==> src/rtl/aurora_hls_pkg.sv <==
// Shared definitions for the Aurora-HLS link sequencer: status bit map,
// state encoding and small helper functions.
package aurora_hls_pkg;

    localparam int STATUS_W = 13;

    localparam logic [STATUS_W-1:0] GT_POWERGOOD_MASK    = 13'h000F;
    localparam logic [STATUS_W-1:0] LANE_UP_MASK         = 13'h00F0;
    localparam logic [STATUS_W-1:0] GT_PLL_LOCK_MASK     = 13'h0100;
    localparam logic [STATUS_W-1:0] MMCM_NOT_LOCKED_MASK = 13'h0200;
    localparam logic [STATUS_W-1:0] HARD_ERR_MASK        = 13'h0400;
    localparam logic [STATUS_W-1:0] SOFT_ERR_MASK        = 13'h0800;
    localparam logic [STATUS_W-1:0] CHANNEL_UP_MASK      = 13'h1000;

    // Bits that take part in link_ok, and the value they must hold.
    localparam logic [STATUS_W-1:0] LINK_OK_MASK  = CHANNEL_UP_MASK | LANE_UP_MASK |
                                                    GT_PLL_LOCK_MASK | MMCM_NOT_LOCKED_MASK |
                                                    HARD_ERR_MASK;
    localparam logic [STATUS_W-1:0] LINK_OK_VALUE = CHANNEL_UP_MASK | LANE_UP_MASK |
                                                    GT_PLL_LOCK_MASK;

    typedef enum logic [2:0] {
        ST_IDLE    = 3'd0,
        ST_LEAD    = 3'd1,
        ST_PMA     = 3'd2,
        ST_TAIL    = 3'd3,
        ST_WAIT_UP = 3'd4,
        ST_STABLE  = 3'd5,
        ST_READY   = 3'd6
    } state_e;

    function automatic logic link_ok_f(input logic [STATUS_W-1:0] status);
        return (status & LINK_OK_MASK) == LINK_OK_VALUE;
    endfunction

    function automatic logic reset_pb_f(input state_e s);
        case (s)
            ST_WAIT_UP, ST_STABLE, ST_READY: return 1'b0;
            default:                         return 1'b1;
        endcase
    endfunction

    function automatic logic pma_init_f(input state_e s);
        case (s)
            ST_IDLE, ST_PMA: return 1'b1;
            default:         return 1'b0;
        endcase
    endfunction

    function automatic logic [31:0] sat_inc_f(input logic [31:0] c);
        return (c == 32'hFFFF_FFFF) ? c : c + 32'd1;
    endfunction

    function automatic int max_f(input int a, input int b);
        return (a > b) ? a : b;
    endfunction

endpackage

==> src/rtl/aurora_hls_link_sequencer_phase_timer.sv <==
// Loadable down-counter that stops at zero; done is high while the value is zero.
module aurora_hls_phase_timer #(
    parameter int WIDTH = 8
) (
    input  logic             clk,
    input  logic             rst,
    input  logic             load,
    input  logic [WIDTH-1:0] load_value,
    output logic [WIDTH-1:0] value,
    output logic             done
);

    logic [WIDTH-1:0] value_q;
    logic [WIDTH-1:0] value_d;

    // Next value: load wins, otherwise count down and hold at zero.
    always_comb begin
        value_d = value_q;
        if (load) begin
            value_d = load_value;
        end else if (value_q != {WIDTH{1'b0}}) begin
            value_d = value_q - {{(WIDTH-1){1'b0}}, 1'b1};
        end else begin
            value_d = value_q;
        end
    end

    // Counter register.
    always_ff @(posedge clk) begin
        if (rst) begin
            value_q <= {WIDTH{1'b0}};
        end else begin
            value_q <= value_d;
        end
    end

    assign value = value_q;
    assign done  = (value_q == {WIDTH{1'b0}});

endmodule

==> src/rtl/aurora_hls_link_sequencer.sv <==
// Bring-up / recovery sequencer for one Aurora 64B/66B core: drives reset_pb and
// pma_init, qualifies link status into link_ready and gates user TX until ready.
module aurora_hls_link_sequencer
    import aurora_hls_pkg::*;
#(
    parameter int RESET_PB_LEAD = 128,
    parameter int PMA_HOLD      = 1024,
    parameter int RESET_PB_TAIL = 128,
    parameter int LINK_TIMEOUT  = 16777216,
    parameter int STABLE_CYCLES = 256
) (
    input  logic                clk,
    input  logic                rst,
    input  logic                enable,
    input  logic [STATUS_W-1:0] aurora_status,
    output logic                reset_pb,
    output logic                pma_init,
    output logic                link_ready,
    output logic [2:0]          state,
    input  logic                s_tx_tvalid,
    output logic                s_tx_tready,
    output logic                m_tx_tvalid,
    input  logic                m_tx_tready,
    output logic [31:0]         reinit_count,
    output logic [31:0]         timeout_count
);

    localparam int MAX_PARAM = max_f(max_f(max_f(RESET_PB_LEAD, PMA_HOLD),
                                           max_f(RESET_PB_TAIL, LINK_TIMEOUT)),
                                     STABLE_CYCLES);
    localparam int TIMER_W   = $clog2(MAX_PARAM) + 1;

    // Timers hold at zero, so loading N-1 gives exactly N cycles before done.
    localparam logic [TIMER_W-1:0] LEAD_LOAD   = TIMER_W'(RESET_PB_LEAD - 1);
    localparam logic [TIMER_W-1:0] PMA_LOAD    = TIMER_W'(PMA_HOLD - 1);
    localparam logic [TIMER_W-1:0] TAIL_LOAD   = TIMER_W'(RESET_PB_TAIL - 1);
    localparam logic [TIMER_W-1:0] STABLE_LOAD = TIMER_W'(STABLE_CYCLES - 1);
    localparam logic [TIMER_W-1:0] TMO_LOAD    = TIMER_W'(LINK_TIMEOUT - 1);

    state_e              state_q, state_d;
    logic                reset_pb_q, pma_init_q, link_ready_q;
    logic [31:0]         reinit_count_q, reinit_count_d;
    logic [31:0]         timeout_count_q, timeout_count_d;

    logic                link_ok_s;
    logic                phase_load_s;
    logic [TIMER_W-1:0]  phase_load_value_s;
    logic                phase_done_s;
    logic [TIMER_W-1:0]  phase_value_unused;
    logic                tmo_load_s;
    logic                tmo_done_s;
    logic [TIMER_W-1:0]  tmo_value_unused;

    assign link_ok_s = link_ok_f(aurora_status);

    // Shared by the reset phases and the stable-window count.
    aurora_hls_phase_timer #(.WIDTH(TIMER_W)) u_phase_timer (
        .clk        (clk),
        .rst        (rst),
        .load       (phase_load_s),
        .load_value (phase_load_value_s),
        .value      (phase_value_unused),
        .done       (phase_done_s)
    );

    aurora_hls_phase_timer #(.WIDTH(TIMER_W)) u_timeout_timer (
        .clk        (clk),
        .rst        (rst),
        .load       (tmo_load_s),
        .load_value (TMO_LOAD),
        .value      (tmo_value_unused),
        .done       (tmo_done_s)
    );

    // Next-state, timer loads and counter updates; enable=0 overrides everything.
    always_comb begin
        state_d            = state_q;
        phase_load_s       = 1'b0;
        phase_load_value_s = {TIMER_W{1'b0}};
        tmo_load_s         = 1'b0;
        reinit_count_d     = reinit_count_q;
        timeout_count_d    = timeout_count_q;
        if (!enable) begin
            state_d = ST_IDLE;
        end else begin
            case (state_q)
                ST_IDLE: begin
                    state_d            = ST_LEAD;
                    phase_load_s       = 1'b1;
                    phase_load_value_s = LEAD_LOAD;
                end
                ST_LEAD: begin
                    if (phase_done_s) begin
                        state_d            = ST_PMA;
                        phase_load_s       = 1'b1;
                        phase_load_value_s = PMA_LOAD;
                    end else begin
                        state_d = ST_LEAD;
                    end
                end
                ST_PMA: begin
                    if (phase_done_s) begin
                        state_d            = ST_TAIL;
                        phase_load_s       = 1'b1;
                        phase_load_value_s = TAIL_LOAD;
                    end else begin
                        state_d = ST_PMA;
                    end
                end
                ST_TAIL: begin
                    if (phase_done_s) begin
                        state_d    = ST_WAIT_UP;
                        tmo_load_s = 1'b1;
                    end else begin
                        state_d = ST_TAIL;
                    end
                end
                ST_WAIT_UP: begin
                    if (tmo_done_s) begin
                        state_d            = ST_LEAD;
                        phase_load_s       = 1'b1;
                        phase_load_value_s = LEAD_LOAD;
                        timeout_count_d    = sat_inc_f(timeout_count_q);
                    end else if (link_ok_s) begin
                        state_d            = ST_STABLE;
                        phase_load_s       = 1'b1;
                        phase_load_value_s = STABLE_LOAD;
                    end else begin
                        state_d = ST_WAIT_UP;
                    end
                end
                ST_STABLE: begin
                    if (tmo_done_s) begin
                        state_d            = ST_LEAD;
                        phase_load_s       = 1'b1;
                        phase_load_value_s = LEAD_LOAD;
                        timeout_count_d    = sat_inc_f(timeout_count_q);
                    end else if (!link_ok_s) begin
                        state_d = ST_WAIT_UP;
                    end else if (phase_done_s) begin
                        state_d = ST_READY;
                    end else begin
                        state_d = ST_STABLE;
                    end
                end
                ST_READY: begin
                    if (!link_ok_s) begin
                        state_d            = ST_LEAD;
                        phase_load_s       = 1'b1;
                        phase_load_value_s = LEAD_LOAD;
                        reinit_count_d     = sat_inc_f(reinit_count_q);
                    end else begin
                        state_d = ST_READY;
                    end
                end
                default: begin
                    state_d = ST_IDLE;
                end
            endcase
        end
    end

    // State, core controls and counters; controls follow the next state so they
    // change on the same edge as the transition.
    always_ff @(posedge clk) begin
        if (rst) begin
            state_q         <= ST_IDLE;
            reset_pb_q      <= 1'b1;
            pma_init_q      <= 1'b1;
            link_ready_q    <= 1'b0;
            reinit_count_q  <= 32'd0;
            timeout_count_q <= 32'd0;
        end else begin
            state_q         <= state_d;
            reset_pb_q      <= reset_pb_f(state_d);
            pma_init_q      <= pma_init_f(state_d);
            link_ready_q    <= (state_d == ST_READY);
            reinit_count_q  <= reinit_count_d;
            timeout_count_q <= timeout_count_d;
        end
    end

    assign state         = state_q;
    assign reset_pb      = reset_pb_q;
    assign pma_init      = pma_init_q;
    assign link_ready    = link_ready_q;
    assign reinit_count  = reinit_count_q;
    assign timeout_count = timeout_count_q;

    // A pending beat is withdrawn when the link drops; the core is being reset anyway.
    assign m_tx_tvalid = s_tx_tvalid & link_ready_q;
    assign s_tx_tready = m_tx_tready & link_ready_q;

endmodule
==> config.mk <==
export PLATFORM = ihp-sg13g2
export DESIGN_NAME = aurora_hls_link_sequencer
export DESIGN_NICKNAME = d
export VERILOG_FILES = /design/src/rtl/aurora_hls_pkg.sv /design/src/rtl/aurora_hls_link_sequencer_phase_timer.sv /design/src/rtl/aurora_hls_link_sequencer.sv
export SDC_FILE = /design/constraint.sdc
export NUM_CORES = 1
export LEC_CHECK = 0
export BUFFER_PORTS_ARGS = -buffer_cell sg13g2_buf_2
export CAP_MARGIN = 20
export CORE_ASPECT_RATIO = 0.6
export CORE_UTILIZATION = 50
export CTS_CLUSTER_DIAMETER = 200
export DETAILED_ROUTE_END_ITERATION = 10
export GPL_ROUTABILITY_DRIVEN = 0
export HOLD_SLACK_MARGIN = 0.1
export PLACE_DENSITY_LB_ADDON = 0.05
export RECOVER_POWER = 25
export SYNTH_ARGS = -nofsm -noshare
export SYNTH_HDL_FRONTEND = slang
export SYNTH_SLANG_ARGS = --single-unit
==> constraint.sdc <==
create_clock -name clk -period 2.19 [get_ports clk]
set_clock_uncertainty 0.05 [all_clocks]
set_input_delay 0.438 -clock clk [delete_from_list [all_inputs] [get_ports clk]]
set_output_delay 0.438 -clock clk [all_outputs]
set_load 0.01 [all_outputs]
* Yosys cells after proc, flatten, opt, wreduce, memory -nomap -nowiden
Index checks and enable logic that the tools add are counted.
Word-level totals: latch bits 0, memory bits (writable) 0, logic and storage cells 80, bits in read-only memories 0, memories kept 0, register bits 120, input bits 18, output and inout bits 72
Cells by class: reductions and logical operators 15, mux-type cells 34, shifts and indexed selects 0, div/mod/pow operators 0, equal/unequal tests 13, multipliers 0, $lt $le $gt $ge 0, add/sub/neg operators 4, bitwise gates (word level) 5
Operators with widths (count):
- adder 32 x 1 -> 32 bit (second input constant) | 2
- equality test 32 bit (second input constant) | 2
- one-hot mux 10 bit (6 select lines) | 1
- zero test 25 bit | 2
- two-way mux 25 bit | 2
- nonzero test 25 bit | 2
- subtractor 25 x 1 -> 25 bit (second input constant) | 2
- two-way mux 24 bit | 2
- two-way mux 7 bit | 3
- one-hot mux 3 bit (7 select lines) | 1
- two-way mux 10 bit | 2
- equality test 3 bit (second input constant) | 6
- two-way mux 8 bit | 2
- two-way mux 3 bit | 5
- two-way mux 1 bit | 12
- equality test 3 x 2 -> 1 bit (second input constant) | 3
- equality test 8 bit (second input constant) | 1
- AND reduction 4 bit | 2
- OR reduction 2 bit | 4
- zero test 3 bit | 2
- two-way mux 2 bit | 3
- one-hot mux 1 bit (5 select lines) | 1
- nonzero test 2 bit | 2
- equality test 3 x 1 -> 1 bit (second input constant) | 1
- other kinds (3) | 6

* Longest topological paths before layout
Gate-level depths: netlist of the first run.
depth after elaboration 9, depth in mapped cells 10, gate-level depth less buffers 6

* Hierarchy
A second synthesis of the first run with hierarchy kept.
Second synthesis, totals: cell total of the unflattened synthesis 872, area total of the unflattened synthesis 13382.6 µm²
By module, submodules not included:
- aurora_hls_link_sequencer | instances 1, cells each 498, sequential area each 3429.2 µm², area each 7792.8 µm²
- aurora_hls_phase_timer at u_phase_timer | instances 1, cells each 197, sequential area each 1224.7 µm², area each 2910.1 µm²
- aurora_hls_phase_timer at u_timeout_timer | instances 1, cells each 177, sequential area each 1224.7 µm², area each 2679.7 µm²

* Worst setup path before layout of the first run
Ideal clock, no wire load.
path type in2reg, start point input aurora_status[12], end point register reinit_count_q[30], in the netlist reinit_count[30], buffers on the path 2, path slack 527 ps, library setup time 118 ps, data required time 2022 ps, data arrival time 1495 ps, stages 8, cells stage by stage and4_1 and4_1 buf_1 or3_1 buf_1 nor4_1 a21o_1 and3_1
On the way: word-level cells in the longest chain between the ends 3
RTL lines:
- from (decl) | line aurora_hls_link_sequencer.sv:15 | input logic [STATUS_W-1:0] aurora_status,
- equality test 8 bit | line aurora_hls_pkg.sv:33 | return (status & LINK_OK_MASK) == LINK_OK_VALUE;
- inverter 1 bit (no line)
- AND reduction 4 bit (no line)
- to (signal assigned) | line aurora_hls_link_sequencer.sv:178 | reinit_count_q <= reinit_count_d;
- to (decl) | line aurora_hls_link_sequencer.sv:42 | logic [31:0] reinit_count_q, reinit_count_d;
No other way between the ends. A chain may end at the register's enable or synchronous reset.

* Worst setup path after layout of the first run
start point register reinit_count_q[17], in the netlist reinit_count[17], end point register reinit_count_q[30], in the netlist reinit_count[30]
On the way: word-level cells in the longest chain between the ends 3, elaborated cells on any way between the ends 4, those cells by class 1 x add/sub; 1 x eq/ne; 1 x bitwise; 1 x reduce/logical
RTL lines:
- parallel branches: the longest is 3 deep, another holds adder 32 x 1 -> 32 bit
Parallel ways; which one is timed is not known.

==> results of run 1 <==
## cells in the final DEF, fill, tap and decap left out, types with 6 or more instances in the layout
cell      Yosys  routed
tiehi         1     120
nor4_1       24      24
and3_1       12      12
nand3_1      35      35
o21ai_1      32      32
buf_1        39      96
nor3_1       40      40
nand2_1      37      37
dfrbpq_1    120     120
inv_1        21      29
and4_1       20      20
xnor2_1      33      33
nor2b_1      17      17
buf_16        0      16
buf_8         2      33
buf_2        10      40
mux2_1        7       7
nand4_1      32      32
nor4_2        6       6
xor2_1       44      44
or3_1        12      12
a21oi_1      46      46
and2_1       20      20
nor2_1       74      74
## logic make-up (layout without fill, tap and decap cells)
family,Yosys count,count (layout),share of synthesized area [%]
flops,120,120,49.2
other cells,1,120,0.0608
simple gates,345,345,28.2
mux,7,7,1.06
buf+inv,77,214,5.09
xor+xnor,77,77,9.36
compound gates,88,88,7.03
## metrics by stage
step / area (sq um) / power, mW
floorplan: 12800 / 4.10
global placement: 13500 / 4.25
detailed placement: 13500 / 4.28
CTS: 15000 / 7.34
global route: 14900 / 7.60
finish: 14900 / 7.32
## state kept, by name (all words and copies together), names as in the netlist
name	cells
pma_init	1
u_phase_timer.value	25
link_ready	1
timeout_count	32
reset_pb	1
reinit_count	32
state	3
u_timeout_timer.value	25
## layout make-up
cell class                 instances  area (sq um)  area share (%)
clock inverter                     8          43.5           0.292
timing repair buffer             136          1060            7.10
inverter                          21           114           0.766
sequential                       120          5880            39.4
clock buffer                      49          1500            10.1
tie                              120           871            5.84
multi-input combinational        517          5450            36.5
## routing by layer
| layer | share of wire [%] | vias to the layer above | wire, microns | GRT usage (%) |
|---|---|---|---|---|
| Metal1 | - | 2975 | - | - |
| Metal5 | 0 | - | 0 | 0 |
| Metal2 | 52 | 2587 | 11800 | 20.4 |
| Metal3 | 46 | 112 | 10300 | 13.9 |
| Metal4 | 2.1 | 0 | 468 | 0.0243 |
## power breakdown
part	total [mW]	switching, mW	internal (mW)
sequential	3.34	0.114	3.22
combinational	0.948	0.567	0.381
clock	3.03	0.862	2.17
## final timing paths
kind / start / end / slack [ns] / cells past startpoint
worst max-delay path: reinit_count[17] / reinit_count[30] / 0.34 / 6
worst min-delay path: rst / u_timeout_timer.value[1] / 0.20 / 2
worst max register to register: reinit_count[17] / reinit_count[30] / 0.34 / 6
worst min register to register: u_phase_timer.value[24] / u_phase_timer.value[24] / 0.24 / 2
## synth_stat cells, types with 17 or more instances
| library cell | instances |
|---|---|
| and2_1 | 20 |
| o21ai_1 | 32 |
| nor4_1 | 24 |
| nor2_1 | 74 |
| and4_1 | 20 |
| buf_1 | 39 |
| xnor2_1 | 33 |
| xor2_1 | 44 |
| nor3_1 | 40 |
| a21oi_1 | 46 |
| nand3_1 | 35 |
| dfrbpq_1 | 120 |
| nand2_1 | 37 |
| inv_1 | 21 |
| nand4_1 | 32 |
| nor2b_1 | 17 |
==> run metrics, run 1 <==
GRT overflow=0; fraction of layout cells with a size suffix above 1=roughly a tenth; initial antenna violation count=0; Worst-Skew Late Latency=0.36 ns; sequential share of the synthesized area=49.2%; Tot GR Track Use=roughly 8.4%; largest net degree at the start of global routing=17; Distinct cells, synth=32; die extent in y=between 150 and 200 microns; Cell Rows=31; Post-Synthesis Cell Area=~12000 sq um; post-synth top area cell=dfrbpq_1; placed cell count=slightly above 900; Clock Sinks=120; cells after synthesis=715; critical-path maximum fanout=6; fin cells=971; worst-path cell chain=nand4_1 > nor3_1 > nand3_1 > nor4_1 > a21o_1 > and3_1; Post-synth top flop=dfrbpq_1; PwrDens=around 490 nW/um^2; Antenna Violating Nets Remaining=0; fillers=about 1.2k; CTS root buffer=buf_8; status=finished with violations; Setup WS post-layout=approximately 0.34 ns; DR WL/cell=approximately 23 microns; nets@finish=983; crit path capture type=register; startpoint type of the worst setup path=register; Min Hold Slack=roughly 0.2 ns; drt total wl=~23000 microns; max_cap viols=0; post-synth top area share=around half; DIE WIDTH=~230 microns; Num CTS Buffers=roughly 50; Synth-to-Final Area Change=24.9%; PostCTS Resize Cnt=0; worst rel slew slack=~80%; Post-CTS Repair Setup Buffers=0; Setup violations, final=0; vias in the first global route=5927; Mean Syn Cell Area=approximately 17 sq um; pins over their fanout limit=1; CP max stage cell=nor4_1; slowest cell delay on critical path=0.40 ns; CP bufs+invs=0; setup_tns=0 ns; Worst-Margin Slew=0.466 ns; Max VDD drop=roughly 27 mV; synth top area cells=dfrbpq_1 (49%), xor2_1 (5.3%), nor2_1 (4.5%); Port Buffer Count=between 80 and 90; hold crit path type=in2reg; failing checks=max-fanout violations; type of the worst setup path=reg2reg; CTS max path bufs=3; core area=between 20000 and 25000 sq um; Initial Util=between 50% and 60%; data required time of the worst path=between 2 and 2.5 ns; # Taps=0; Ports=90; Max Slew Vio Count=0; Util after Layout=63.9%; vias per std cell=~5.8; #FFs+latches synth=between 100 and 150; setup slack at placement=~0.29 ns; Critical Path AT=~2.0 ns; post-DP HPWL=17100 microns; first-pass GRT wire length=approximately 37000 microns; # H-tree levels=5; Largest delay share family, worst path=simple AND/OR/NAND/NOR gates; Tmin final=approximately 1.8 ns; violation count after the first detailed-route iteration=roughly 260; fin crit share=a little over four fifths; Final Hold Viols=0; die area=~36000 sq um; Max Clk Rate=between 500 and 600 MHz; DRC viols=0; total iterations of the first detailed-routing run=4; unrepaired setup endpoints after global routing=no; Synth warnings=1; CTS tree=done; routed via count=~5.7k; Antenna diodes=0; leakage=just over 600 nW; Reg clk slew, reported paths=0.02 ns; hold buffers post-CTS=0
No activity file was read; power rests on OpenSTA's default activity.
==> run 2: changes to the inputs <==
==> constraint.sdc (replaced) <==
create_clock -name clk -period 1.54 [get_ports clk]
set_clock_uncertainty 0.05 [all_clocks]
set_input_delay 0.308 -clock clk [delete_from_list [all_inputs] [get_ports clk]]
set_output_delay 0.308 -clock clk [all_outputs]
set_load 0.01 [all_outputs]
==> run 2 against run 1 <==
The run ends with max-fanout violations, negative setup slack unresolved. Sequential cell count did not move. Combinational power rose by 110%. Utilization rose by 6.1 points. Clock power rose by 43%. Routed wire length rose by 11%. Non-clock buffer count rose by 127. Count of clock-buffer cells in the layout did not move. Sequential power rose by 41%. Register-to-register slack got worse by 0.40 ns. Worst setup slack got worse by 0.40 ns. Sequential share of layout area fell by 3.4 points. Critical endpoint is now timeout_count[22].
==> run metrics, run 2 (synthesis results as in run 1) <==
unrepaired setup endpoints after global routing=yes; CTS root buffer=buf_8; first-pass GRT wire length=40300 microns; post-DP HPWL=around 19000 microns; Worst-Margin Slew=approximately 0.34 ns; Reg clk slew, reported paths=0.02 ns; flop2flop setup slack=-0.06 ns; Final Hold Viols=0; core area=about 23000 sq um; pins over their fanout limit=1; data required time of the worst path=around 1.7 ns; initial antenna violation count=0; startpoint type of the worst setup path=register; DR WL/cell=~23 microns; Num CTS Buffers=a little under 50; failing checks=max-fanout violations, negative setup slack; Max Slew Vio Count=0; Clock Sinks=120; worst rel slew slack=a little under nine tenths; sequential cell area=5890 sq um; final design instance area without fill=approximately 16000 sq um; Max Clk Rate=approximately 620 MHz; Combinational Power Share=roughly 18%; status=finished with violations; Synth-to-Final Area Change=36.8%; worst reg-to-reg path cell count=8; Cell Rows=31; # H-tree levels=5; total iterations of the first detailed-routing run=4; switch share=a little over a fifth; Antenna Violating Nets Remaining=0; fraction of layout cells with a size suffix above 1=about 19%; fillers=roughly 1.1k; Flop pwr share=a little over two fifths; routed via count=6203; Port Buffer Count=84; largest net degree at the start of global routing=17; Critical Path End=timeout_count[22]; GRT overflow=0; setup slack at placement=-0.130 ns; clock share of power=a little under 40%; hold buffers post-CTS=0; Critical Path AT=between 1.5 and 2 ns; area of the multi-input gates=5710 sq um; Tmin final=between 1.5 and 2 ns; nets@finish=about 1.1k; fin crit share=104%; die area=about 36000 sq um; PwrDens=about 680 nW/um^2; max_cap viols=0; CTS tree=done; # Taps=0; reg-to-reg critical path startpoint=u_timeout_timer.value[21]; most frequent cells in the layout=buf_1 (164), tiehi (120), dfrbpq_1 (114); crit path capture type=register; leakage=around 540 nW; switching pwr=2.39 mW; Max VDD drop=~15 mV; Initial Util=roughly half; violation count after the first detailed-route iteration=382; DIE WIDTH=around 230 microns; most common cell after layout, fill and taps aside=buf_1; die extent in y=roughly 150 microns; critical-path maximum fanout=6; CP startpoint=u_timeout_timer.value[21]; vias in the first global route=around 6.5k; worst reg2reg path endpoint=timeout_count[22]; Worst-Skew Late Latency=between 0.3 and 0.4 ns; Ports=90; cell-internal power=just under 9 mW; Setup violations, final=18; placed cell areas=about 14000 sq um; CTS max path bufs=3; type of the worst setup path=reg2reg; vias per std cell=between 5 and 6; drt total wl=around 25000 microns; hold crit path type=in2reg; DRC viols=0; Antenna diodes=0; Tot GR Track Use=roughly 9.2%; Setup WS post-layout=-0.0608 ns
-- run 2: cell count changes in the layout (fill, tap and decap cells not counted), sizes merged --
cell,change
buf,+127
-- run 2: routing by layer --
metal / wire (microns) / GRT usage (%) / vias to the layer above / part of all wire, %
Metal1: - / - / 3239 / -
Metal2: 13500 / 23.0 / 2809 / 54
Metal3: 10800 / 14.7 / 155 / 43
Metal4: 807 / 0.0973 / 0 / 3.2
Metal5: 0 / 0 / - / 0
-- run 2: worst max-delay path, cell delays in order, from the launching register on --
cell and delay [ns]:
dfrbpq_2 0.18, nor4_2 0.21, buf_1 0.12, and4_2 0.18
nand4_1 0.20, buf_2 0.18, or4_1 0.22, xor2_1 0.10
nor2_1 0.05
-- run 2: repair_timing --
item | in CTS | in global routing
endpoints found under the hold margin | 0 | 0
gates resized for setup | 10 | 64
pin swaps | 16 | 47
endpoints found under the setup margin | 63 | 115
setup buffers | 21 | 21
-- run 2: power groups by stage --
stage | combinational [mW] | clock [mW] | sequential [mW]
6_report | 2.01 | 4.33 | 4.72
5_1_grt | 2.20 | 4.55 | 4.73
4_1_cts | 1.76 | 4.37 | 4.70
3_5_place_dp | 1.62 | 0 | 4.73
3_3_place_gp | 1.56 | 0 | 4.72
2_1_floorplan | 1.10 | 0 | 4.73
-- run 2: how the worst min path moves through the flow --
stage	slack [ns]	from	cells past startpoint	endpoint
4_1_cts	0.13	enable	3	state[1]
3_3_place_gp	0.24	u_phase_timer.value[24]	2	u_phase_timer.value[24]
2_1_floorplan	0.22	u_phase_timer.value[24]	2	u_phase_timer.value[24]
6_report	0.19	enable	3	state[1]
5_1_grt	0.18	enable	3	state[1]
3_5_place_dp	0.24	u_timeout_timer.value[24]	2	u_timeout_timer.value[24]
-- run 2: cell type report --
| cell class | count | share of cell area, % |
|---|---|---|
| clock buffer | 49 | 9.20 |
| clock inverter | 8 | 0.266 |
| inverter | 21 | 0.699 |
| multi-input combinational | 517 | 34.9 |
| sequential | 120 | 36.0 |
| tie | 120 | 5.33 |
| timing repair buffer | 263 | 13.5 |
-- run 2: through the flow --
stage	util, %	std cells	power [mW]	TNS (ns)	hold WS (ns)
5_1_grt	70.0	1098	11.5	-5.05	0.181
4_1_cts	68.4	1081	10.8	-0.156	0.126
3_3_place_gp	60.8	1003	6.28	-1.29	0.237
2_1_floorplan	-	834	5.83	0	0.220
6_report	70.0	1098	11.1	-0.335	0.186
3_5_place_dp	60.8	1003	6.36	-3.49	0.245
==> run 3: changes to the inputs <==
--- a/config.mk
+++ b/config.mk
@@ -12,6 +12,7 @@
 export CTS_CLUSTER_DIAMETER = 200
 export DETAILED_ROUTE_END_ITERATION = 10
 export GPL_ROUTABILITY_DRIVEN = 0
+export GPL_TIMING_DRIVEN = 0
 export HOLD_SLACK_MARGIN = 0.1
 export PLACE_DENSITY_LB_ADDON = 0.05
 export RECOVER_POWER = 25
==> run 3 against run 2 <==
The run still ends with max-fanout violations, negative setup slack unresolved. Fmax down 4.5%. Hold slack worse by 0.013 ns. Cell area up 5.2%. Utilization up 3.6 points. Sequential power up 1%. Critical path depth up 1. Critical endpoint is now timeout_count[23]. Highest routed layer is now Metal5.
==> run metrics, run 3 (synthesis results as in run 1) <==
type of the worst setup path=reg2reg; max_cap viols=0; fin cells=roughly 1.1k; reg-to-reg critical path startpoint=u_timeout_timer.value[4]; Synth-to-Final Area Change=43.9%; Antenna diodes=0; failing checks=max-fanout violations, negative setup slack; core area=23300 sq um; status=finished with violations; pins over their fanout limit=1; GRT overflow=0; crit path capture type=register; fillers=just over 1k; Num CTS Buffers=a little under 50; setup slack at placement=-0.434 ns; most frequent cells in the layout=buf_1 (157), tiehi (120), dfrbpq_1 (87); DR WL/cell=around 25 microns; post-DP HPWL=19000 microns; startpoint type of the worst setup path=register; flop2flop setup slack=-0.14 ns; Max Clk Rate=~600 MHz; unrepaired setup endpoints after global routing=yes; violation count after the first detailed-route iteration=401; initial antenna violation count=0; Final Hold Viols=0; worst rel slew slack=about 87%; data required time of the worst path=between 1.5 and 2 ns; drt total wl=about 28000 microns; critical-path maximum fanout=6; sequential cell area=5940 sq um; CTS max path bufs=3; first-pass GRT wire length=42200 microns; vias in the first global route=6324; fin crit share=109%; Metal4 wire length=about 1400 microns; nets@finish=about 1.1k; most common cell after layout, fill and taps aside=buf_1; Cell Rows=31; vias per std cell=just under 6; CP startpoint=u_timeout_timer.value[4]; WL Metal2=14700 microns; Critical Path AT=1.86 ns; PwrDens=slightly below 700 nW/um^2; largest net degree at the start of global routing=17; Setup violations, final=55; placed cell count=around 950; Initial Util=51.2%; DIE WIDTH=between 200 and 250 microns; # H-tree levels=5; die extent in y=roughly 150 microns; # Taps=0; leakage=518 nW; Ports=90; area of the multi-input gates=5930 sq um; die area=36300 sq um; Worst-Skew Late Latency=0.37 ns; routed via count=6525; CTS tree=done; Tot GR Track Use=around 9.9%; fraction of layout cells with a size suffix above 1=between 20% and 30%; Antenna Violating Nets Remaining=0; Tmin final=~1.7 ns; Max VDD drop=approximately 13 mV; Worst-Margin Slew=roughly 0.33 ns; DRC viols=0; total iterations of the first detailed-routing run=5; Util after Layout=73.6%; hold crit path type=in2reg; worst reg2reg path endpoint=timeout_count[23]; DR WL Metal3=between 10000 and 15000 microns; Clock Sinks=120; hold buffers post-CTS=0; Reg clk slew, reported paths=roughly 0.020 ns; CTS root buffer=buf_8; Port Buffer Count=84; worst reg-to-reg path cell count=9; Setup WS post-layout=-0.136 ns; Critical Path End=timeout_count[23]; Max Slew Vio Count=0
run 3: timing repair:
item	in CTS	in global routing
endpoints found under the hold margin	0	0
pin swaps	48	67
setup buffers	60	78
resized for setup	90	102
setup endpoints to repair	112	113
run 3: per-stage QoR:
stage	hold WS, ns	instance area [sq um]	power, mW	TNS (ns)
finish	0.173	17200	11.7	-3.38
CTS	0.132	16200	11.2	-0.399
floorplan	0.220	12800	5.83	0
global route	0.166	17200	12.1	-11.38
global placement	0.237	13600	6.10	-12.60
detailed placement	0.245	13800	6.22	-28.43
run 3: layout make-up:
cell class	instances	share of cell area, %
clock buffer	49	8.75
sequential	120	34.5
timing repair buffer	237	13.5
clock inverter	8	0.253
multi-input combinational	517	34.5
inverter	21	0.675
buffer	42	2.74
tie	120	5.07
run 3: power breakdown:
| part | switching (mW) | internal (mW) |
|---|---|---|
| sequential | 0.176 | 4.60 |
| clock | 1.24 | 3.09 |
| combinational | 1.25 | 1.35 |
run 3: critical path, cell delays in order (launching register included):
cell	delay, ns
dfrbpq_2	0.19
nor4_2	0.20
buf_1	0.12
and4_2	0.22
buf_8	0.10
nand4_1	0.12
buf_2	0.15
nor4_2	0.19
xnor2_1	0.15
nor2_1	0.06
run 3: worst min path at each step:
stage	startpoint	to	slack (ns)	cells after the start
detailed placement	u_phase_timer.value[24]	u_phase_timer.value[24]	0.25	2
global route	enable	state[1]	0.17	3
global placement	u_phase_timer.value[24]	u_phase_timer.value[24]	0.24	2
finish	enable	state[1]	0.17	3
floorplan	u_phase_timer.value[24]	u_phase_timer.value[24]	0.22	2
CTS	enable	state[1]	0.13	3
run 3: routing by layer:
metal	share of wire, %	global-route usage (%)	vias to the layer above
Metal5	0.099	0	-
Metal4	5.0	0.389	6
Metal3	43	15.8	269
Metal2	52	24.3	2976
Metal1	-	-	3274
